**config.mk**
```make
export PLATFORM = asap7
export DESIGN_NAME = riscv_v_bypass_history
export DESIGN_NICKNAME = d
export VERILOG_FILES = /design/src/rtl/riscv_v_bypass_history.sv
export SDC_FILE = /design/constraint.sdc
export NUM_CORES = 2
export LEC_CHECK = 0
export BUFFER_PORTS_ARGS = -buffer_cell BUFx2_ASAP7_75t_R
export CAP_MARGIN = 20
export CORE_ASPECT_RATIO = 1.25
export CORE_MARGIN = 1
export CORE_UTILIZATION = 40
export CORNER = TC
export CTS_BUF_LIST = BUFx4_ASAP7_75t_R
export CTS_CLUSTER_DIAMETER = 5
export DETAILED_ROUTE_END_ITERATION = 10
export GPL_TIMING_DRIVEN = 0
export PLACE_DENSITY = 0.67
export SLEW_MARGIN = 20
export SYNTH_ARGS = -nofsm -noshare
export SYNTH_HDL_FRONTEND = slang
export SYNTH_SLANG_ARGS = --single-unit
```
**constraint.sdc**
```tcl
# times in ps, capacitances in fF
create_clock -name clk -period 630 [get_ports clk]
set_input_delay 63 -clock clk [delete_from_list [all_inputs] [get_ports clk]]
set_output_delay 63 -clock clk [all_outputs]
set_load 10 [all_outputs]
```
**src/rtl/riscv_v_bypass_history.sv**
```systemverilog
// Vector write-history bypass: forwards per-byte data from the youngest matching in-flight RF write.
// Latency: zero-cycle combinational forwarding from registered history; a write is visible the cycle after capture.
// Backpressure: none; history shifts only on advance, holds otherwise, and flush drops every entry.
module riscv_v_bypass_history #(
    parameter int DATA_WIDTH   = 128,
    parameter int NUM_BYTES    = DATA_WIDTH / 8,
    parameter int ADDR_WIDTH   = 5,
    parameter int DEPTH        = 4,
    parameter int NUM_RD_PORTS = 3,
    parameter int CNT_WIDTH    = $clog2(DEPTH + 1)
) (
    input  logic                               clk,
    input  logic                               rst,
    input  logic                               advance,
    input  logic                               flush,
    input  logic                               wr_valid,
    input  logic [ADDR_WIDTH-1:0]              wr_addr,
    input  logic [NUM_BYTES-1:0]               wr_be,
    input  logic [DATA_WIDTH-1:0]              wr_data,
    input  logic [NUM_RD_PORTS*ADDR_WIDTH-1:0] rd_addr,
    input  logic [NUM_RD_PORTS*DATA_WIDTH-1:0] rd_data_in,
    output logic [NUM_RD_PORTS*DATA_WIDTH-1:0] rd_data_out,
    output logic [NUM_RD_PORTS*NUM_BYTES-1:0]  rd_hit_be,
    output logic [CNT_WIDTH-1:0]               occupancy
);

    // One in-flight RF write; entry 0 is the youngest.
    typedef struct packed {
        logic                  vld;
        logic [ADDR_WIDTH-1:0] addr;
        logic [NUM_BYTES-1:0]  be;
        logic [DATA_WIDTH-1:0] dat;
    } entry_t;

    entry_t                 hist [DEPTH];
    entry_t                 head_ent;
    logic [CNT_WIDTH-1:0]   occ_q;
    logic [CNT_WIDTH-1:0]   occ_inc;
    logic [CNT_WIDTH-1:0]   occ_dec;

    // Per-port, per-entry address/valid match, shared by all byte lanes of the port.
    logic [DEPTH-1:0]       addr_match [NUM_RD_PORTS];

    // Pack the pipeline-head write into an entry; a bubble still shifts in with vld=0.
    always_comb begin
        head_ent.vld  = wr_valid;
        head_ent.addr = wr_addr;
        head_ent.be   = wr_be;
        head_ent.dat  = wr_data;
    end

    // History shift register: reset clears everything, flush kills valids, advance shifts.
    always_ff @(posedge clk) begin
        if (rst) begin
            for (int i = 0; i < DEPTH; i++) begin
                hist[i] <= '0;
            end
        end else if (flush) begin
            for (int i = 0; i < DEPTH; i++) begin
                hist[i].vld <= 1'b0;
            end
        end else if (advance) begin
            hist[0] <= head_ent;
            for (int i = 1; i < DEPTH; i++) begin
                hist[i] <= hist[i-1];
            end
        end
    end

    // Occupancy delta for a shifting edge: one in from the head, one out from the tail.
    always_comb begin
        occ_inc = CNT_WIDTH'(wr_valid);
        occ_dec = CNT_WIDTH'(hist[DEPTH-1].vld);
    end

    // Registered valid-entry count; a simultaneous insert and retire cancel out.
    always_ff @(posedge clk) begin
        if (rst) begin
            occ_q <= '0;
        end else if (flush) begin
            occ_q <= '0;
        end else if (advance) begin
            occ_q <= occ_q + occ_inc - occ_dec;
        end
    end

    assign occupancy = occ_q;

    // Address match per port against every valid entry.
    always_comb begin
        for (int p = 0; p < NUM_RD_PORTS; p++) begin
            addr_match[p] = '0;
            for (int i = 0; i < DEPTH; i++) begin
                addr_match[p][i] = hist[i].vld &&
                                   (hist[i].addr == rd_addr[p*ADDR_WIDTH +: ADDR_WIDTH]);
            end
        end
    end

    // Per-byte merge: scan oldest to youngest so the youngest enabled match wins; else RF data.
    always_comb begin
        rd_data_out = rd_data_in;
        rd_hit_be   = '0;
        for (int p = 0; p < NUM_RD_PORTS; p++) begin
            for (int b = 0; b < NUM_BYTES; b++) begin
                for (int i = DEPTH - 1; i >= 0; i--) begin
                    if (addr_match[p][i] && hist[i].be[b]) begin
                        rd_data_out[(p*NUM_BYTES + b)*8 +: 8] = hist[i].dat[b*8 +: 8];
                        rd_hit_be[p*NUM_BYTES + b]            = 1'b1;
                    end
                end
            end
        end
    end

endmodule

```
**asap7_excerpts/config.mk**
```make
# From asap7/config.mk (excerpt)
# A value set with ?= is a default, which the design's own settings replace.
export DONT_USE_CELLS          = *x1p*_ASAP7* *xp*_ASAP7*
export DONT_USE_CELLS          += SDF* ICG*
export MIN_ROUTING_LAYER       ?= M2
export MIN_CLK_ROUTING_LAYER   ?= M4
export MAX_ROUTING_LAYER       ?= M7
```
**asap7_excerpts/tech.lef**
```lef
# From asap7/lef/asap7_tech_1x_201209.lef (excerpt)
LAYER M2
  TYPE ROUTING ;
  DIRECTION HORIZONTAL ;
  WIDTH 0.018 ;
  PITCH 0.045 0.036 ;
END M2
LAYER M3
  TYPE ROUTING ;
  DIRECTION VERTICAL ;
  PITCH 0.036 ;
  WIDTH 0.018 ;
END M3
LAYER M4
  TYPE ROUTING ;
  DIRECTION HORIZONTAL ;
  PITCH 0.048 ;
  WIDTH 0.024 ;
END M4
LAYER M5
  TYPE ROUTING ;
  DIRECTION VERTICAL ;
  PITCH 0.048 ;
  WIDTH 0.024 ;
END M5
LAYER M6
  TYPE ROUTING ;
  DIRECTION HORIZONTAL ;
  PITCH 0.064 ;
  WIDTH 0.032 ;
END M6
LAYER M7
  TYPE ROUTING ;
  DIRECTION VERTICAL ;
  PITCH 0.064 ;
  WIDTH 0.032 ;
  TYPE ROUTING ;
  DIRECTION VERTICAL ;
END M7
# From asap7/lef/asap7sc7p5t_28_R_1x_220121a.lef (excerpt)
SITE asap7sc7p5t
  CLASS CORE ;
  SIZE 0.054 BY 0.270 ;
END asap7sc7p5t
```
**asap7_excerpts/setRC.tcl**
```tcl
# From asap7/setRC.tcl (excerpt)
# kohm/um and fF/um, for estimates until the routed wires are extracted.
set_layer_rc -layer M2 -resistance 4.62311E-02 -capacitance 1.84542E-01
set_layer_rc -layer M3 -resistance 3.63251E-02 -capacitance 1.53955E-01
set_layer_rc -layer M4 -resistance 2.03083E-02 -capacitance 1.89434E-01
set_layer_rc -layer M5 -resistance 1.93005E-02 -capacitance 1.71593E-01
set_layer_rc -layer M6 -resistance 1.18619E-02 -capacitance 1.76146E-01
set_layer_rc -layer M7 -resistance 1.25311E-02 -capacitance 1.47030E-01
set_wire_rc -signal -resistance 3.23151E-02 -capacitance 1.73323E-01
set_wire_rc -clock -resistance 5.13971E-02 -capacitance 1.44549E-01
```
**asap7_excerpts/cells.lib**
```liberty
/* Excerpt of the cell library that the flow read, with its values unchanged. It holds, for a
   selection of cell families, the type with the most instances after synthesis. It also covers part
   of the worst setup path after layout. Some of that path's arcs have their delay table, with only
   the index points near the path's slews and loads. Of an arc's conditions, only those that set its
   delay on the path are kept. All files have the units and conditions of the first. Other cells,
   attributes and tables are omitted. */
/* asap7/lib/NLDM/asap7sc7p5t_AO_RVT_TT_nldm_211120.lib.gz */
library (asap7sc7p5t_AO_RVT_TT_nldm_211120) {
  delay_model : table_lookup;
  capacitive_load_unit (1,ff);
  leakage_power_unit : "1pW";
  time_unit : "1ps";
  voltage_unit : "1V";
  nom_temperature : 25;
  nom_voltage : 0.7;
  operating_conditions (PVT_0P7V_25C) {
    process : 1;
    temperature : 25;
    voltage : 0.7;
  }
  lu_table_template (delay_template_7x7_x1) {
    variable_1 : input_net_transition;
    variable_2 : total_output_net_capacitance;
  }
  cell (AO21x1_ASAP7_75t_R) {
    area : 0.08748;
    pin (Y) {
      direction : output;
      function : "(A1 * A2) + (B)";
      timing () {
        related_pin : "A2";
        timing_sense : positive_unate;
        timing_type : combinational;
        cell_rise (delay_template_7x7_x1) {
          index_1 ("10, 20");
          index_2 ("0.72, 1.44");
          values ( \
            "18.3292, 21.6238", \
            "21.2231, 24.5057" \
          );
        }
      }
    }
    pin (A1) {
      direction : input;
      capacitance : 0.556025;
    }
    pin (A2) {
      direction : input;
      capacitance : 0.57002;
    }
    pin (B) {
      direction : input;
      capacitance : 0.570737;
    }
  }
}
/* asap7/lib/NLDM/asap7sc7p5t_INVBUF_RVT_TT_nldm_220122.lib.gz */
library (asap7sc7p5t_INVBUF_RVT_TT_nldm_211120) {
  lu_table_template (delay_template_7x7_x1) {
    variable_1 : input_net_transition;
    variable_2 : total_output_net_capacitance;
  }
  cell (BUFx2_ASAP7_75t_R) {
    area : 0.0729;
    leakage_power () {
      value : 136.426;
    }
    pin (Y) {
      direction : output;
      function : "A";
    }
    pin (A) {
      direction : input;
      capacitance : 0.534279;
    }
  }
  cell (BUFx3_ASAP7_75t_R) {
    area : 0.08748;
    pin (Y) {
      direction : output;
      function : "A";
      timing () {
        related_pin : "A";
        timing_sense : positive_unate;
        timing_type : combinational;
        cell_fall (delay_template_7x7_x1) {
          index_1 ("20, 40, 80");
          index_2 ("1.44, 2.88");
          values ( \
            "22.0225, 24.2364", \
            "28.2286, 30.5576", \
            "36.802, 39.3076" \
          );
        }
      }
    }
    pin (A) {
      direction : input;
      capacitance : 0.62959;
    }
  }
}
/* asap7/lib/NLDM/asap7sc7p5t_OA_RVT_TT_nldm_211120.lib.gz */
library (asap7sc7p5t_OA_RVT_TT_nldm_211120) {
  lu_table_template (delay_template_7x7_x1) {
    variable_1 : input_net_transition;
    variable_2 : total_output_net_capacitance;
  }
  cell (OA33x2_ASAP7_75t_R) {
    area : 0.1458;
    pin (Y) {
      direction : output;
      function : "(A1 * B1) + (A1 * B2) + (A1 * B3) + (A2 * B1) + (A2 * B2) + (A2 * B3) + (A3 * B1) + (A3 * B2) + (A3 * B3)";
      timing () {
        related_pin : "B3";
        timing_sense : positive_unate;
        timing_type : combinational;
        when : "(A1 * !A2 * !A3 * !B1 * !B2)";
        cell_rise (delay_template_7x7_x1) {
          index_1 ("10, 20, 40, 80");
          index_2 ("1.44, 2.88");
          values ( \
            "25.5302, 29.3808", \
            "28.8143, 32.6387", \
            "34.7459, 38.5667", \
            "43.3208, 47.2573" \
          );
        }
      }
    }
    pin (A1) {
      direction : input;
      capacitance : 0.515753;
    }
    pin (A2) {
      direction : input;
      capacitance : 0.48583;
    }
    pin (A3) {
      direction : input;
      capacitance : 0.550441;
    }
    pin (B1) {
      direction : input;
      capacitance : 0.548862;
    }
    pin (B2) {
      direction : input;
      capacitance : 0.529477;
    }
    pin (B3) {
      direction : input;
      capacitance : 0.585068;
    }
  }
  cell (OAI21x1_ASAP7_75t_R) {
    area : 0.11664;
    leakage_power () {
      value : 140.085;
    }
    pin (Y) {
      direction : output;
      function : "(!A1 * !A2) + (!B)";
    }
    pin (A1) {
      direction : input;
      capacitance : 1.1124;
    }
    pin (A2) {
      direction : input;
      capacitance : 0.952497;
    }
    pin (B) {
      direction : input;
      capacitance : 1.25069;
    }
  }
}
/* asap7/lib/NLDM/asap7sc7p5t_SEQ_RVT_TT_nldm_220123.lib */
library (asap7sc7p5t_SEQ_RVT_TT_nldm_220123) {
  lu_table_template (delay_template_7x7) {
    variable_1 : input_net_transition;
    variable_2 : total_output_net_capacitance;
  }
  cell (DFFHQNx1_ASAP7_75t_R) {
    area : 0.2916;
    leakage_power () {
      value : 229.737;
    }
    pin (QN) {
      direction : output;
      function : "IQN";
      timing () {
        related_pin : "CLK";
        timing_sense : non_unate;
        timing_type : rising_edge;
        cell_fall (delay_template_7x7) {
          index_1 ("10, 20, 40");
          index_2 ("2.88, 5.76");
          values ( \
            "60.6831, 73.1098", \
            "63.9543, 76.3841", \
            "69.5821, 82.014" \
          );
        }
      }
    }
    pin (CLK) {
      direction : input;
      capacitance : 0.474736;
    }
    pin (D) {
      direction : input;
      capacitance : 0.558822;
    }
    ff (IQN,IQNN) {
      clocked_on : "CLK";
      next_state : "!D";
    }
  }
}
/* asap7/lib/NLDM/asap7sc7p5t_SIMPLE_RVT_TT_nldm_211120.lib.gz */
library (asap7sc7p5t_SIMPLE_RVT_TT_nldm_211120) {
  lu_table_template (delay_template_7x7_x1) {
    variable_1 : input_net_transition;
    variable_2 : total_output_net_capacitance;
  }
  cell (AND5x1_ASAP7_75t_R) {
    area : 0.11664;
    pin (Y) {
      direction : output;
      function : "(A * B * C * D * E)";
      timing () {
        related_pin : "A";
        timing_sense : positive_unate;
        timing_type : combinational;
        cell_rise (delay_template_7x7_x1) {
          index_1 ("5, 10, 20, 40");
          index_2 ("5.76, 11.52");
          values ( \
            "55.064, 78.5962", \
            "56.1739, 79.6921", \
            "58.4816, 82.0331", \
            "63.8205, 87.3879" \
          );
        }
      }
    }
    pin (A) {
      direction : input;
      capacitance : 0.515454;
    }
    pin (B) {
      direction : input;
      capacitance : 0.467662;
    }
    pin (C) {
      direction : input;
      capacitance : 0.466734;
    }
    pin (D) {
      direction : input;
      capacitance : 0.468173;
    }
    pin (E) {
      direction : input;
      capacitance : 0.505024;
    }
  }
  cell (OR3x1_ASAP7_75t_R) {
    area : 0.08748;
    leakage_power () {
      value : 98.7865;
    }
    pin (Y) {
      direction : output;
      function : "(A) + (B) + (C)";
    }
    pin (A) {
      direction : input;
      capacitance : 0.591509;
    }
    pin (B) {
      direction : input;
      capacitance : 0.553062;
    }
    pin (C) {
      direction : input;
      capacitance : 0.553348;
    }
  }
  cell (XOR2x2_ASAP7_75t_R) {
    area : 0.16038;
    pin (Y) {
      direction : output;
      function : "(A * !B) + (!A * B)";
      timing () {
        related_pin : "A";
        timing_sense : negative_unate;
        timing_type : combinational;
        when : "B";
        cell_rise (delay_template_7x7_x1) {
          index_1 ("10, 20");
          index_2 ("1.44, 2.88, 5.76");
          values ( \
            "33.7981, 37.603, 44.1245", \
            "37.0541, 40.8184, 47.3287" \
          );
        }
      }
    }
    pin (A) {
      direction : input;
      capacitance : 0.920837;
    }
    pin (B) {
      direction : input;
      capacitance : 0.972031;
    }
  }
}
```
# After elaboration in Yosys (flattened, before gate mapping)
# Memory sizes are Yosys's and may differ from the RTL's.
# Cells that the tools add are included.
# word_totals
in_bits,553
register_bits,3
n_memories,1
mem_bits_rw,600
# classes
n_eq_ne,12
muxes,405
reduce_logical,205
n_bitwise,12
add_sub_neg,2
# memory_table
memory,words,word_bits,read_ports,rd_clocked_by_memory_dff,write_ports,line_no,text
hist,4,150,4,0,4,35,entry_t hist [DEPTH];
# op_table
op,n
$mux W8,192
$mux W149,4
$mux W1,209
$logic_and A1 B1 Y1,204
$eq A5 B5 Y1,12
$or A1 B1 Y1,12
$add A3 B1 Y3,1
$sub A3 B1 Y3,1
$reduce_or A2 Y1,1

# Logic depth before layout (Yosys ltp)
# An unclocked memory read counts as a cell.
# logic_depth
word_depth,8
ltp_mapped,10

# Worst setup path before layout
# OpenSTA, ideal clock, no wires.
# synth_timing
path_type,flip-flop to output port
from,mem hist[3][147] (netlist name)
to,out rd_data_out[153]
required_ps,567.0
stages_incl_launch_ff,9
arrival_time_ps,360.1
path_buffers,3
path_slack_ps,206.9
path_cell_list,DFFHQNx1 -> BUFx6f -> AND2x2 -> OR5x1 -> BUFx3 -> BUFx4f -> OA21x2 -> OA33x2 -> AOI221x1
# synth_rtl
item,line_no,text
start: declaration,35,
end: declaration,22,"output logic [NUM_RD_PORTS*DATA_WIDTH-1:0] rd_data_out,"

# Use of the excerpt's cells after synthesis
# synth_cell_usage
cell_type,n,area_um2
OAI21x1,645,75.233
OR3x1,632,55.287
DFFHQNx1,603,175.835
BUFx2,494,36.013
AO21x1,155,13.559
OA33x2,90,13.122
BUFx3,65,5.686
XOR2x2,31,4.972
AND5x1,13,1.516
other types (36),2746,302.229
all cells,5474,683.452

# Slew, load and delay along the final worst setup path
# With extracted wires. A load is pins plus wire; the timer also models wire resistance, so a delay can differ from the table's value at that load.
# layout_path_start
path_type,flip-flop to output port
launch_clk_at_ps,136.7
# layout_path_arcs
cell_type,arc,edge_in_out,wire_delay_in_ps,in_slew_ps,fanout,load_cap_fF,arc_delay_ps,out_arrival_ps
DFFHQNx1,CLK to QN,rise to fall,0.0,20.7,3,3.32,65.9,202.6
BUFx3,A to Y,fall to fall,0.3,38.6,2,2.60,29.5,232.4
XOR2x2,A to Y,fall to rise,0.3,11.8,2,1.44,34.3,267.1
AND5x1,A to Y,rise to rise,0.1,12.7,3,2.07,41.7,308.9
BUFx3,A to Y,rise to rise,0.2,27.7,10,14.50,35.3,344.3
BUFx2,A to Y,rise to rise,10.2,59.8,10,18.85,59.5,414.1
AND3x1,B to Y,rise to rise,17.6,108.2,1,1.52,43.2,474.8
OA33x2,B3 to Y,rise to rise,0.2,21.4,1,1.86,30.2,505.2
AO21x1,A2 to Y,rise to rise,0.5,16.1,1,0.66,19.8,525.5
BUFx2,A to Y,rise to rise,0.0,11.1,1,13.66,39.1,564.6
# layout_path_end
arrival_time_ps,573.8
required_ps,567.0
path_slack_ps,-6.8

==> flow_summary.yaml <==
outcome:
  status: "finished with violations"
  violations: "setup timing"
placed_design:
  port_buffers: 977
  place_hpwl_um: 28400
  gp_congestion: 0.704
  dp_slack_ps: 31.4
  placed_cells: 6877
clock_tree:
  clk_pin_slew_ps: 21
  clkLatencyLatePin_ps: 136
  max-clock-path-buffers: 3
  h-tree-depth: 3
  root_buffer: "BUFx4"
  cts-buffers-inserted: 121
  cts.sinks: 603
  cts_tree: "done"
cells_and_area:
  multi_input_area_um2: 446
  layout.nets: 7774
  drive_above_1_share: 0.489
  stdcell_count: 7737
  nFillCells: 9110
  area_delta_synth_final_pct: 23.0
  regArea_um2: 176
  diodes: 0
detailed_routing:
  drt-m2-wl_um: 10300
  wl_per_cell_um: 4.99
  dr_wl_m4_um: 8480
  dr.pass1.iters: 5
  route.m3.wl_um: 16100
  drc: 0
  ant_nets: 0
  wl_um: 38600
  vias: 77300
  drtIter0Drc: 2381
  routed_via_density: 9.98
worst_setup_path:
  critical_path_arrival_ps: 574
  cp_top_family: "buffers and inverters"
  crit_fanout: 10
  worstPathRequired_ps: 567
  worst-path-stages: 9
  reg2reg_to: "occupancy[2]$_SDFFE_PP0P_"
  cpMaxStageDelayCell: "DFFHQNx1"
  crit_path_end_kind: "output pin"
  crit_path_start_kind: "flop"
  worstSetupPathType: "reg -> out"
  worst-r2r-cell-count: 8
  cp.buffers_inverters: 4
  reg2reg_from: "hist[3][149]$_SDFFCE_PN0P_"
  r2r_slack_ps: 350
  path_cells: "BUFx3, XOR2x2, AND5x1, BUFx3, BUFx2, AND3x1, OA33x2, AO21x1, BUFx2"
  max_stage_delay_ps: 66
pwr:
  leakage_nw: 762
  ir_drop_uv: 1420
  p_per_area_nw_per_um2: 3610
grt:
  grt_max_degree: 20
  first_global_vias: 63700
  grt_first_pass_wirelength_um: 49200
  grt-ovfl-total: 0
  grt_usage: 0.232
synthesis:
  synthCells: 5474
  syn-num-nets: 6028
  synthArstFlopShare: 0
  yosys.area.top_type: "DFFHQNx1"
  ys_ff_latch: 603
  netlist.area_leader.share: 0.257
  synth.yosys.seq_area_share: 0.257
  yosysWarnings: 1
  synth_ff_type: "DFFHQNx1"
  syn-cell-area_um2: 683
  ys_types: 45
  synth_area_leaders: "DFFHQNx1 (26%), OAI21x1 (11%), OR3x1 (8.1%)"
  avgSynthCellArea_um2: 0.125
timing:
  max_slew_margin: 0.516
  skew_ps: 13.0
  tns_ps: -26.5
  period_needed_ps: 637
  hold_violations: 0
  worst_slack_ps: -6.81
  max_freq_mhz: 1570
  finalSetupViolations: 9
  rsz0062_at_grt: "yes"
  worstMarginPinSlew_ps: 155
  slew_viol_final: 0
  finalCritPeriodShare: 1.01
floorplanning:
  core_area_um2: 1700
  ios: 988
  die_height_um: 48.2
  die_x_um: 39.0
  die_area_um2: 1880
  initial_core_util: 0.403
  num_rows: 170
min_path:
  min_to: "hist[0][61]$_DFFE_PP_"
  hp-start: "wr_data[61]"
  hold_path_class: "in -> reg"
  min_path_cells: 6
job:
  drv_cap: 0
## cells in the final DEF, fill, tap and decap left out, types with 27 or more instances in the layout
cell type	Yosys	layout
OR2x2	74	73
BUFx2	494	1995
AOI21x1	86	86
NOR2x1	200	187
AO31x2	37	37
AO222x2	153	153
OAI21x1	645	645
OR3x1	632	627
AND3x1	314	301
INVx1	430	430
BUFx4	0	162
OA31x2	82	82
AO221x1	177	177
BUFx6f	12	31
OA21x2	416	416
BUFx3	65	146
XOR2x2	31	31
AO211x2	27	27
OAI22x1	154	154
DFFHQNx1	603	603
OR4x1	79	75
AO22x1	28	28
INVx2	0	33
OA211x2	53	53
OA22x2	38	38
AND2x2	55	54
AO21x1	155	155
NAND2x1	131	128
BUFx4f	15	35
OA33x2	90	90
## cell usage after synthesis (5+ instances only)
cell / number
AND2x2: 55
AND3x1: 314
AND3x2: 5
AND4x1: 20
AND5x1: 13
AO211x2: 27
AO21x1: 155
AO221x1: 177
AO222x2: 153
AO22x1: 28
AO31x2: 37
AO32x1: 12
AOI211x1: 18
AOI21x1: 86
AOI221x1: 26
AOI22x1: 24
BUFx2: 494
BUFx3: 65
BUFx4f: 15
BUFx6f: 12
DFFHQNx1: 603
INVx1: 430
NAND2x1: 131
NAND3x1: 7
NOR2x1: 200
NOR3x1: 17
OA211x2: 53
OA21x2: 416
OA22x2: 38
OA31x2: 82
OA33x2: 90
OAI21x1: 645
OAI22x1: 154
OR2x2: 74
OR3x1: 632
OR4x1: 79
OR5x1: 19
XNOR2x2: 23
XOR2x2: 31
## worst register-to-register path, stage by stage (launching register included)
cell	delay, ps
DFFHQNx1	54
BUFx4f	30
INVx1	34
NAND2x1	29
FAx1	23
XNOR2x2	37
AND3x1	26
OA21x2	21
BUFx2	17
## worst max-delay path by stage
stage | slack (ps) | to | start
final | -7 | rd_data_out[288] | hist[3][147]$_SDFFCE_PN0P_
after detailed placement | 31 | rd_data_out[176] | rd_addr[9]
after CTS | 0.07 | rd_data_out[352] | hist[0][148]$_DFFE_PP_
after floorplan | 207 | rd_data_out[153] | hist[3][147]$_SDFFCE_PN0P_
after global routing | -10 | rd_data_out[303] | hist[2][148]$_SDFFCE_PN0P_
after global placement | 29 | rd_data_out[176] | rd_addr[9]
## metrics by stage
stage / util / power [mW] / hold WS (ps) / cell area [um^2]
floorplan: - / 1.76 / 52.6 / 683
global placement: 0.452 / 1.98 / 53.9 / 767
detailed placement: 0.452 / 1.98 / 54.3 / 767
CTS: 0.493 / 2.98 / 1.73 / 835
global route: 0.496 / 3.07 / 3.90 / 841
finish: 0.496 / 3.04 / 15.4 / 841
## report_power, final
group | switching [mW] | internal, mW | leakage (nW)
Sequential | 0.0546 | 1.18 | 133
Combinational | 0.483 | 0.320 | 606
Clock | 0.515 | 0.477 | 22.6
## layer usage
| metal | share of wire | up-vias | track usage |
|---|---|---|---|
| M7 | 0.0039 | - | 0.00657 |
| M6 | 0.0088 | 36 | 0.0126 |
| M5 | 0.083 | 249 | 0.117 |
| M4 | 0.22 | 2412 | 0.175 |
| M3 | 0.42 | 10400 | 0.416 |
| M2 | 0.27 | 40100 | 0.436 |
| M1 | - | 24100 | - |
## area by class of cell
type,instances,area share
Buffer,580,0.0559
Multi-Input combinational cell,3854,0.531
Clock inverter,52,0.00402
Tap cell,426,0.0148
Timing Repair Buffer,1630,0.143
Clock buffer,162,0.0197
Inverter,430,0.0224
Sequential cell,603,0.209
## kinds of logic after synthesis
| family | after synthesis | synth area share |
|---|---|---|
| adders and majority gates | 1 | 0.000299 |
| buffers and inverters | 1017 | 0.0940 |
| and+or+nand+nor | 1576 | 0.209 |
| DFF | 603 | 0.257 |
| AOI/OAI and AO/OA | 2221 | 0.426 |
| xor gates and xnor gates | 56 | 0.0132 |
## flip-flops by register name, indices dropped and copies added (netlist names)
| signal | flops |
|---|---|
| hist | 600 |
| occupancy | 3 |
## what timing repair did
action / in CTS / in global routing
resized for setup: 59 / 127
hold buffers: 610 / 2
cloned: 0 / 1
setup buffers: 22 / 18
pin swaps: 8 / 10
endpoints found under the setup margin: 376 / 304
endpoints found under the hold margin: 156 / 2
No activity file was read; power rests on OpenSTA's default activity.
